<file path="config.mk">
export PLATFORM = ihp-sg13g2
export DESIGN_NAME = vga_timing_gen
export DESIGN_NICKNAME = d
export VERILOG_FILES = /design/src/rtl/vga_timing_pkg.sv /design/src/rtl/vga_axis_counter.sv /design/src/rtl/vga_timing_gen.sv
export SDC_FILE = /design/constraint.sdc
export NUM_CORES = 1
export LEC_CHECK = 0
export BUFFER_PORTS_ARGS = -buffer_cell sg13g2_buf_2
export CORE_MARGIN = 25
export CORE_UTILIZATION = 40
export CTS_BUF_LIST = sg13g2_buf_8
export DETAILED_ROUTE_END_ITERATION = 7
export PLACE_DENSITY = 0.73
export SLEW_MARGIN = 15
export SYNTH_ARGS = -nofsm -noshare
export SYNTH_HDL_FRONTEND = slang
export SYNTH_SLANG_ARGS = --single-unit
</file>
<file path="constraint.sdc">
create_clock -name clk -period 1.8 [get_ports clk]
set_input_delay 0.09 -clock clk [delete_from_list [all_inputs] [get_ports clk]]
set_output_delay 0.09 -clock clk [all_outputs]
set_load 0.01 [all_outputs]
</file>
<file path="src/rtl/vga_timing_pkg.sv">
// rtl/vga_timing_pkg.sv - shared widths, default 640x480@60 timing and total helpers
package vga_timing_pkg;

  localparam int POS_W   = 10;
  localparam int FRAME_W = 8;
  localparam int MAX_TOTAL = 1 << POS_W;

  localparam int DEF_H_ACTIVE = 640;
  localparam int DEF_H_FP     = 16;
  localparam int DEF_H_SYNC   = 96;
  localparam int DEF_H_BP     = 48;
  localparam int DEF_V_ACTIVE = 480;
  localparam int DEF_V_FP     = 10;
  localparam int DEF_V_SYNC   = 2;
  localparam int DEF_V_BP     = 33;

  function automatic int h_total(input int active, input int fp, input int sync, input int bp);
    return active + fp + sync + bp;
  endfunction

  function automatic int v_total(input int active, input int fp, input int sync, input int bp);
    return active + fp + sync + bp;
  endfunction

endpackage

</file>
<file path="src/rtl/vga_axis_counter.sv">
// rtl/vga_axis_counter.sv - one raster axis: wrapping position counter with sync/active decode
module vga_axis_counter
  import vga_timing_pkg::*;
#(
  parameter int TOTAL      = 800,
  parameter int SYNC_START = 656,
  parameter int SYNC_LEN   = 96,
  parameter int ACTIVE     = 640,
  parameter bit SYNC_POL   = 1'b0
) (
  input  logic             clk,
  input  logic             rst_n,
  input  logic             advance_i,
  output logic [POS_W-1:0] pos_o,
  output logic             sync_o,
  output logic             active_o,
  output logic             wrap_o
);

  localparam logic [POS_W:0] LAST    = (POS_W + 1)'(TOTAL - 1);
  localparam logic [POS_W:0] SYNC_LO = (POS_W + 1)'(SYNC_START);
  localparam logic [POS_W:0] SYNC_HI = (POS_W + 1)'(SYNC_START + SYNC_LEN);
  localparam logic [POS_W:0] ACT_END = (POS_W + 1)'(ACTIVE);

  logic [POS_W-1:0] pos_q, pos_d;
  logic             sync_q, sync_d;
  logic             wrap;

  // Sync is decoded from the next position so it lands on the same edge as pos.
  always_comb begin
    wrap  = ({1'b0, pos_q} == LAST);
    pos_d = pos_q;
    if (advance_i) begin
      pos_d = wrap ? '0 : pos_q + 1'b1;
    end
    sync_d = (({1'b0, pos_d} >= SYNC_LO) && ({1'b0, pos_d} < SYNC_HI)) ? SYNC_POL : ~SYNC_POL;
  end

  always_ff @(posedge clk or negedge rst_n) begin
    if (!rst_n) begin
      pos_q  <= '0;
      sync_q <= ~SYNC_POL;
    end else begin
      pos_q  <= pos_d;
      sync_q <= sync_d;
    end
  end

  // active_o is the next-state qualifier; the top registers it alongside the other axis.
  assign active_o = ({1'b0, pos_d} < ACT_END);
  assign wrap_o   = wrap;
  assign pos_o    = pos_q;
  assign sync_o   = sync_q;

endmodule

</file>
<file path="src/rtl/vga_timing_gen.sv">
// rtl/vga_timing_gen.sv - raster timing generator feeding the row-by-row renderer
module vga_timing_gen
  import vga_timing_pkg::*;
#(
  parameter int H_ACTIVE = DEF_H_ACTIVE,
  parameter int H_FP     = DEF_H_FP,
  parameter int H_SYNC   = DEF_H_SYNC,
  parameter int H_BP     = DEF_H_BP,
  parameter int V_ACTIVE = DEF_V_ACTIVE,
  parameter int V_FP     = DEF_V_FP,
  parameter int V_SYNC   = DEF_V_SYNC,
  parameter int V_BP     = DEF_V_BP,
  parameter bit SYNC_POL = 1'b0
) (
  input  logic               clk,
  input  logic               rst_n,
  input  logic               ena,
  output logic [POS_W-1:0]   hpos,
  output logic [POS_W-1:0]   vpos,
  output logic               hsync,
  output logic               vsync,
  output logic               display_on,
  output logic               line_start,
  output logic               frame_start,
  output logic [FRAME_W-1:0] frame_cnt
);

  localparam int H_TOTAL = h_total(H_ACTIVE, H_FP, H_SYNC, H_BP);
  localparam int V_TOTAL = v_total(V_ACTIVE, V_FP, V_SYNC, V_BP);

  if (H_TOTAL > MAX_TOTAL || V_TOTAL > MAX_TOTAL) begin : g_bad_total
    $error("vga_timing_gen: H_TOTAL/V_TOTAL must not exceed 1024");
  end

  logic h_active, h_wrap, v_active, v_wrap, v_adv;

  assign v_adv = ena & h_wrap;

  vga_axis_counter #(
    .TOTAL     (H_TOTAL),
    .SYNC_START(H_ACTIVE + H_FP),
    .SYNC_LEN  (H_SYNC),
    .ACTIVE    (H_ACTIVE),
    .SYNC_POL  (SYNC_POL)
  ) u_h (
    .clk      (clk),
    .rst_n    (rst_n),
    .advance_i(ena),
    .pos_o    (hpos),
    .sync_o   (hsync),
    .active_o (h_active),
    .wrap_o   (h_wrap)
  );

  vga_axis_counter #(
    .TOTAL     (V_TOTAL),
    .SYNC_START(V_ACTIVE + V_FP),
    .SYNC_LEN  (V_SYNC),
    .ACTIVE    (V_ACTIVE),
    .SYNC_POL  (SYNC_POL)
  ) u_v (
    .clk      (clk),
    .rst_n    (rst_n),
    .advance_i(v_adv),
    .pos_o    (vpos),
    .sync_o   (vsync),
    .active_o (v_active),
    .wrap_o   (v_wrap)
  );

  logic               display_on_q, display_on_d;
  logic               line_start_q, line_start_d;
  logic               frame_start_q, frame_start_d;
  logic [FRAME_W-1:0] frame_cnt_q, frame_cnt_d;

  // display_on stays low out of reset until the raster actually moves.
  always_comb begin
    display_on_d  = ena ? (h_active & v_active) : display_on_q;
    line_start_d  = v_adv;
    frame_start_d = v_adv & v_wrap;
    frame_cnt_d   = frame_start_d ? frame_cnt_q + 1'b1 : frame_cnt_q;
  end

  always_ff @(posedge clk or negedge rst_n) begin
    if (!rst_n) begin
      display_on_q  <= 1'b0;
      line_start_q  <= 1'b0;
      frame_start_q <= 1'b0;
      frame_cnt_q   <= '0;
    end else begin
      display_on_q  <= display_on_d;
      line_start_q  <= line_start_d;
      frame_start_q <= frame_start_d;
      frame_cnt_q   <= frame_cnt_d;
    end
  end

  assign display_on  = display_on_q;
  assign line_start  = line_start_q;
  assign frame_start = frame_start_q;
  assign frame_cnt   = frame_cnt_q;

endmodule
</file>
==> results of run 1 <==
critical path: stages (launching register included):
cell and delay, ns:
dfrbpq_1 0.23, and4_1 0.26, and3_1 0.23, nand4_1 0.26
nor4_2 0.26, nand4_1 0.18, xnor2_1 0.11
synthesized netlist by cell type (all sizes together), types with 5 or more instances:
cell    number
xnor2       15
nor2        11
buf          6
nand4        6
dfrbpq      33
inv         13
xor2         8
nand2       15
and4         5
o21ai        5
a21oi        5
nor3         7
nor4         8
nand3        9
report_power, final:
| group | internal (mW) | switching [mW] |
|---|---|---|
| combinational | 0.0934 | 0.110 |
| clock | 0.378 | 0.215 |
| sequential | 1.09 | 0.0611 |
routing by layer:
layer   up-vias  global-route usage, %  routed length (um)
Metal5        -                      0                   0
Metal4        0                      0                  47
Metal2      576                   10.2                2660
Metal1      677                      -                   -
Metal3       15                   8.04                2730
state kept, by name (all words and copies together) (netlist names):
signal / flops
u_v.sync_o: 1
display_on: 1
frame_start: 1
frame_cnt: 8
u_v.pos_o: 10
u_h.pos_o: 10
line_start: 1
u_h.sync_o: 1
cells by family (layout without fill, tap and decap cells):
group | after synthesis | count (layout) | share of synthesized area (%)
AND/OR/NAND/NOR | 70 | 70 | 22.8
flip-flops | 33 | 33 | 55.5
XOR/XNOR | 23 | 23 | 11.5
buffers and inverters | 19 | 73 | 4.68
AO/OA/AOI/OAI | 14 | 14 | 4.93
multiplexers | 1 | 1 | 0.623
per-stage QoR:
| step | cells | power, mW | util (%) | hold slack [ns] |
|---|---|---|---|---|
| finish | 214 | 1.94 | 49.5 | 0.0897 |
| global route | 214 | 2.03 | 49.5 | 0.0789 |
| CTS | 214 | 1.96 | 49.5 | 0.0800 |
| detailed placement | 198 | 1.37 | 45.9 | 0.265 |
| global placement | 198 | 1.36 | 45.9 | 0.271 |
| floorplan | 160 | 1.27 | - | 0.163 |
worst max path at each step:
| stage | start | to |
|---|---|---|
| final | u_h.pos_o[0]$_DFF_PN0_ | frame_cnt[7]$_DFFE_PN0P_ |
| after global routing | u_h.pos_o[0]$_DFF_PN0_ | frame_cnt[7]$_DFFE_PN0P_ |
| after CTS | u_h.pos_o[0]$_DFF_PN0_ | frame_cnt[7]$_DFFE_PN0P_ |
| after detailed placement | u_h.pos_o[0]$_DFF_PN0_ | frame_cnt[7]$_DFFE_PN0P_ |
| after global placement | u_h.pos_o[0]$_DFF_PN0_ | frame_cnt[7]$_DFFE_PN0P_ |
| after floorplan | u_h.pos_o[0]$_DFF_PN0_ | frame_cnt[7]$_DFFE_PN0P_ |
layout make-up:
type,count,area [sq um]
clock buffers,9,212
clock inverters,7,38.1
fillers,412,3550
inverters,13,70.8
multi-input cells,108,1160
flip-flops and latches,33,1620
repair buffers,44,383
==> run_results.csv, run 1 <==
group,metric,value,unit
outcome,status,"finished clean",
clock_network,ctsHoldBuffers,0,
timing,finClkSkew,0.00184,ns
floorplan,taps,0,
yosys,yosysWarnings,1,
worst_setup_path,start_kind,"flop",
timing,rsz0062_at_grt,"false",
grt,antenna_found_initial,0,
worst_setup_path,worst_r2r_endpoint,"frame_cnt[7]$_DFFE_PN0P_",
floorplan,ios,36,
grt,grt_overflow,0,
grt,grt_max_degree,9,
floorplan,initial_utilization,41.4,%
timing,slew_headroom,88.1,%
floorplan,die_area,18300,sq um
clock_network,cts-resized-gates,0,
timing,tightest_slew,0.299,ns
timing,fin_crit,1.64,ns
timing,setup_tns,0,ns
clock_network,cts.clk_slew.worst_paths,0.03,ns
yosys,synthTopCellsByArea,"dfrbpq_1, xnor2_1, xor2_1",
yosys,ys_seq_area_share,55.5,%
grt,grt_pass1_wl,8610,um
yosys,avgSynthCellArea,18.2,sq um
worst_setup_path,r2r-start,"u_h.pos_o[0]$_DFF_PN0_",
routing,route.detailed.wl_per_inst,25.4,um
grt,grt_pass1_vias,1343,
worst_setup_path,crit_required,1.85,ns
timing,drv_slew,0,
floorplan,fp.dieW,135,um
routing,drc,0,
place,post_dp_cell_area,3230,sq um
hold_path,hold_class,"in -> reg",
worst_setup_path,worstSetupEndpointType,"flop",
timing,fmax,608,MHz
worst_setup_path,arrival,1.70,ns
hold_path,min_path_cells,2,
routing,routed_wl,5440,um
yosys,postSynthCellCount,160,
hold_path,min_to,"u_h.pos_o[0]$_DFF_PN0_",
place,hpwlAfterDp,4240,um
routing,first_pass_iters,4,
finish,drive_above_1_share,21.0,%
yosys,synth_ff_type,"dfrbpq_1",
worst_setup_path,crit_path_max_fanout,6,
routing,vias,1268,
finish,layout_commonest_cell,"buf_2",
clock_network,cts_buffers,9,
place,io_buffers,35,
yosys,synth_seq_cells,33,
clock_network,cts_tree,"done",
timing,hold_viol_final,0,
flow_run,timing.max_cap.violations,0,
place,post-place-ws,0.193,ns
yosys,ys_types,23,
yosys,synth_nets,163,
yosys,mappedNetlistArea,2910,sq um
power,powerDensity,559,nW/um^2
power,p_leak,239,nW
routing,drt_iter0_drc,76,
grt,track_usage,4.50,%
clock_network,cts_buffer_depth,2,
clock_network,cts_setup_buffers,0,
clock_network,cts.sinks,33,
worst_setup_path,reg2reg_slack,0.16,ns
timing,fin_crit_sh,91.4,%
finish,layout_common_cells,"buf_2, dfrbpq_1, inv_1",
yosys,synth_top_area_cell,"dfrbpq_1",
floorplan,die_h,135,um
place,place.gp.congestion,0.510,
worst_setup_path,reg2reg_depth,6,
clock_network,htreeDepth,3,
finish,n_antenna_cell,0,
yosys,synth.top_cell.area_share,55.5,%
finish,fin_area,3480,sq um
timing,drv_fanout,0,
routing,vias_per_cell,5.93,
clock_network,clock_latency,0.17,ns
floorplan,core_area,7030,sq um
finish,syn2layout_area_growth,19.5,%
hold_path,hold_start,"ena",
floorplan,fp-row-count,22,
timing,finalWorstSetupSlack,0.155,ns
timing,setup_viol,0,
routing,ant_nets,0,
finish,nNetsFinal,212,
clock_network,root_buffer,"buf_8",
power,ir_drop,0.00639,V
worst_setup_path,critical_path_class,"reg -> reg",
Note: power is estimated with default switching activity, not from simulation.
==> inputs of run 2 (changes only) <==
Clock period 1.8 ns to 2 ns, I/O delays scaled along.
==> run_results.csv, run 2 (same netlist as run 1, synthesis figures left out) <==
group,metric,value,unit
timing,fin_crit,1.61,ns
grt,grt_max_degree,9,
worst_setup_path,crit_path_max_fanout,6,
routing,routed_wl,5340,um
routing,wl_metal2,2590,um
finish,layout_common_cells,"buf_2, dfrbpq_1, inv_1",
floorplan,die_h,135,um
floorplan,fp-row-count,22,
clock_network,cts_setup_buffers,0,
clock_network,cts.clk_slew.worst_paths,0.03,ns
worst_setup_path,reg2reg_depth,6,
hold_path,hold_class,"in -> reg",
timing,setup_viol,0,
grt,grt_pass1_vias,1351,
worst_setup_path,crit_path_top_delay_cell,"and4_1",
worst_setup_path,cp_common_cell,"nand4_1",
routing,first_pass_iters,4,
clock_network,htreeDepth,3,
floorplan,initial_utilization,41.4,%
timing,setup_tns,0,ns
worst_setup_path,start_kind,"flop",
timing,finClkSkew,0.00202,ns
routing,vias,1268,
grt,track_usage,4.37,%
grt,grt_overflow,0,
floorplan,ios,36,
worst_setup_path,arrival,1.66,ns
grt,antenna_found_initial,0,
clock_network,cts.sinks,33,
timing,drv_fanout,0,
clock_network,root_buffer,"buf_8",
finish,fin_util,49.5,%
finish,syn2layout_area_growth,19.5,%
place,io_buffers,35,
finish,layout_commonest_cell,"buf_2",
flow_run,timing.max_cap.violations,0,
routing,drc,0,
power,powerDensity,501,nW/um^2
routing,vias_per_cell,5.93,
routing,ant_nets,0,
routing,wl_metal4,86,um
timing,slew_headroom,87.7,%
worst_setup_path,worstSetupEndpointType,"flop",
grt,grt_pass1_wl,8470,um
finish,nNetsFinal,212,
worst_setup_path,crit_required,2.05,ns
timing,hold_viol_final,0,
clock_network,cts-resized-gates,0,
floorplan,die_area,18300,sq um
clock_network,ctsHoldBuffers,0,
place,hpwlAfterDp,4120,um
routing,route.detailed.wl_per_inst,24.9,um
hold_path,min_path_cells,2,
power,p_leak,237,nW
worst_setup_path,path_buf_inv,0,
clock_network,clock_latency,0.17,ns
worst_setup_path,slowest_delay,0.25,ns
floorplan,taps,0,
clock_network,cts_buffers,9,
worst_setup_path,cp.depth,6,
finish,drive_above_1_share,21.0,%
floorplan,core_area,7030,sq um
timing,tightest_slew,0.309,ns
clock_network,cts_tree,"done",
outcome,status,"finished clean",
timing,drv_slew,0,
place,place.gp.congestion,0.511,
worst_setup_path,critical_path_class,"reg -> reg",
timing,rsz0062_at_grt,"false",
worst_setup_path,crit_chain,"and4_1 -> and3_1 -> nand4_1 -> nor4_2 -> nand4_1 -> xnor2_1",
finish,n_antenna_cell,0,
worst_setup_path,crit_family,"simple AND/OR/NAND/NOR gates",
timing,fmax,623,MHz
floorplan,fp.dieW,135,um
routing,drt_iter0_drc,83,
power,ir_drop,0.00710,V
timing,fin_crit_sh,80.3,%
clock_network,cts_buffer_depth,2,
routing,metal3_wirelength,2670,um
run 2: cell counts in the layout (fill, tap and decap cells not counted):
Identical to the previous run, type by type.
run 2: metal layers:
layer / global-route usage [%] / share of wire (%)
Metal4: 0 / 1.6
Metal5: 0 / 0
Metal2: 9.77 / 48
Metal3: 7.90 / 50
run 2: area by class of cell:
cell class	instances	area, sq um
clock buffers	9	212
repair buffers	44	383
clock inverters	7	38.1
inverters	13	70.8
multi-input cells	108	1160
fillers	424	3550
flip-flops and latches	33	1620
run 2: final timing paths:
kind	endpoint	slack, ns	startpoint
worst max-delay path	frame_cnt[7]$_DFFE_PN0P_	0.39	u_h.pos_o[0]$_DFF_PN0_
worst min-delay path	u_h.pos_o[0]$_DFF_PN0_	0.13	ena
worst max register to register	frame_cnt[7]$_DFFE_PN0P_	0.39	u_h.pos_o[0]$_DFF_PN0_
worst min register to register	frame_cnt[7]$_DFFE_PN0P_	0.28	frame_cnt[7]$_DFFE_PN0P_
max in group asynchronous	u_h.pos_o[7]$_DFF_PN0_	1.31	rst_n
min in group asynchronous	frame_cnt[5]$_DFFE_PN0P_	0.15	rst_n
run 2: power by group:
part           internal [mW]  switching, mW
logic                 0.0841          0.101
registers              0.979         0.0527
clock network          0.340          0.186
total                   1.40          0.340
run 2: metrics by stage:
stage               hold slack [ns]  power [mW]  instance area, sq um  worst slack [ns]  cells
finish                        0.126        1.74                  3480             0.394    214
global placement              0.279        1.22                  3230             0.480    198
CTS                           0.118        1.76                  3480             0.387    214
floorplan                     0.173        1.14                  2910             0.515    160
global route                  0.129        1.82                  3480             0.243    214
detailed placement            0.275        1.23                  3230             0.402    198
==> inputs of run 3 (changes only) <==
Clock period 2 ns to 1.6 ns, I/O delays scaled along.
==> run_results.csv, run 3 (same netlist as run 1, synthesis figures left out) <==
group,metric,value,unit
outcome,status,"finished clean",
power,powerDensity,618,nW/um^2
worst_setup_path,worstSetupEndpointType,"flop",
place,post-place-ws,0.141,ns
timing,finalWorstSetupSlack,0.164,ns
clock_network,htreeDepth,3,
routing,vias_per_cell,5.85,
floorplan,core_area,7030,sq um
floorplan,ios,36,
place,placedCellCount,204,
grt,antenna_found_initial,0,
finish,num-fill-cells,417,
routing,drc,0,
timing,finClkSkew,0.00222,ns
finish,layout_common_cells,"buf_2, dfrbpq_1, inv_1",
hold_path,hold_class,"in -> reg",
finish,syn2layout_area_growth,21.5,%
routing,first_pass_iters,4,
timing,drv_slew,0,
grt,track_usage,4.48,%
power,ir_drop,0.00493,V
finish,layout_commonest_cell,"buf_2",
timing,tightest_slew,0.299,ns
worst_setup_path,crit_chain,"and4_1 -> and3_1 -> buf_1 -> a21oi_1 -> nor4_1 -> a21o_1 -> o21ai_1",
grt,top_usage_layer,"Metal2",
routing,ant_nets,0,
clock_network,cts_buffers,9,
floorplan,die_h,135,um
timing,drv_fanout,0,
worst_setup_path,r2r-start,"u_h.pos_o[0]$_DFF_PN0_",
floorplan,fp-row-count,22,
timing,fin_crit,1.44,ns
clock_network,root_buffer,"buf_8",
worst_setup_path,crit_path_top_delay_cell,"nor4_1",
worst_setup_path,reg2reg_slack,0.16,ns
finish,drive_above_1_share,20.8,%
grt,grt_max_degree,9,
grt,metal2_usage,10.4,%
routing,routed_wl,5450,um
hold_path,hold_start,"ena",
floorplan,fp.dieW,135,um
timing,slew_headroom,88.1,%
place,io_buffers,35,
worst_setup_path,start_kind,"flop",
timing,fin_crit_sh,89.7,%
hold_path,min_path_cells,2,
clock_network,clock_latency,0.17,ns
worst_setup_path,path_buf_inv,1,
worst_setup_path,crit_family,"simple AND/OR/NAND/NOR gates",
place,place.gp.congestion,0.511,
grt,grt_overflow,0,
timing,hold_viol_final,0,
floorplan,initial_utilization,41.4,%
finish,n_antenna_cell,0,
routing,route.detailed.wl_per_inst,24.7,um
finish,instances_no_fill,221,
worst_setup_path,crit_path_max_fanout,5,
grt,grt_pass1_vias,1437,
grt,grt_pass1_wl,8820,um
finish,nNetsFinal,219,
hold_path,min_to,"u_h.pos_o[0]$_DFF_PN0_",
timing,setup_viol,0,
clock_network,cts_tree,"done",
routing,vias,1293,
routing,drt_iter0_drc,124,
grt,grtUsagemetal3,7.78,%
clock_network,cts_buffer_depth,2,
worst_setup_path,critical_path_class,"reg -> reg",
worst_setup_path,worst_r2r_endpoint,"display_on$_DFFE_PN0P_",
timing,setup_tns,0,ns
place,hpwlAfterDp,4230,um
clock_network,cts_setup_buffers,0,
clock_network,cts.sinks,33,
floorplan,die_area,18300,sq um
clock_network,cts-resized-gates,0,
timing,hold_ws,0.0820,ns
clock_network,ctsHoldBuffers,0,
power,p_leak,233,nW
worst_setup_path,arrival,1.49,ns
timing,fmax,696,MHz
grt,use_metal4,0.0771,%
flow_run,timing.max_cap.violations,0,
worst_setup_path,crit_required,1.65,ns
floorplan,taps,0,
clock_network,cts.clk_slew.worst_paths,0.03,ns
worst_setup_path,slowest_delay,0.30,ns
worst_setup_path,reg2reg_depth,7,
[run 3: changes by cell type in the layout (fill, tap and decap cells not counted)]
cell | before | now
buf_1 | 9 | 15
buf_4 | 0 | 1
[run 3: routing by layer]
layer | wire [um] | up-vias | share of wire (%)
Metal1 | - | 694 | -
Metal2 | 2690 | 585 | 49
Metal3 | 2700 | 14 | 50
Metal4 | 55 | 0 | 1.0
Metal5 | 0 | - | 0
[run 3: worst register-to-register path: stages (launching register included)]
cell and delay (ns):
dfrbpq_1 0.23, and4_1 0.19, and3_1 0.15, buf_1 0.14, a21oi_1 0.11, nor4_1 0.30, a21o_1 0.15, o21ai_1 0.06
[run 3: final cells by class]
| type | count | area [sq um] | area share [%] |
|---|---|---|---|
| Clock inverter | 7 | 38.1 | 1.08 |
| Clock buffer | 9 | 212 | 6.00 |
| Timing Repair Buffer | 51 | 441 | 12.5 |
| Inverter | 13 | 70.8 | 2.00 |
| Multi-Input combinational cell | 108 | 1160 | 32.7 |
| Sequential cell | 33 | 1620 | 45.7 |
[run 3: worst max path at each step]
stage                                start                        to  slack, ns  depth (start not counted)
detailed placement  u_h.pos_o[0]$_DFF_PN0_    u_v.pos_o[8]$_DFF_PN0_       0.14                          7
floorplan           u_h.pos_o[0]$_DFF_PN0_  frame_cnt[7]$_DFFE_PN0P_       0.11                          8
finish              u_h.pos_o[0]$_DFF_PN0_    display_on$_DFFE_PN0P_       0.16                          7
global placement    u_h.pos_o[0]$_DFF_PN0_    display_on$_DFFE_PN0P_       0.19                          7
global route        u_h.pos_o[0]$_DFF_PN0_      u_h.sync_o$_DFF_PN1_     -0.007                          9
CTS                 u_h.pos_o[0]$_DFF_PN0_      u_h.sync_o$_DFF_PN1_       0.12                          8
[run 3: power breakdown]
part	switching [mW]	internal, mW
registers	0.0691	1.22
clock network	0.234	0.425
logic	0.122	0.112
[run 3: through the flow]
step	area [sq um]	power [mW]	util (%)
after floorplan	2910	1.43	-
after global placement	3270	1.54	46.6
after detailed placement	3270	1.54	46.6
after CTS	3520	2.21	50.1
after global routing	3540	2.29	50.3
final	3540	2.19	50.3
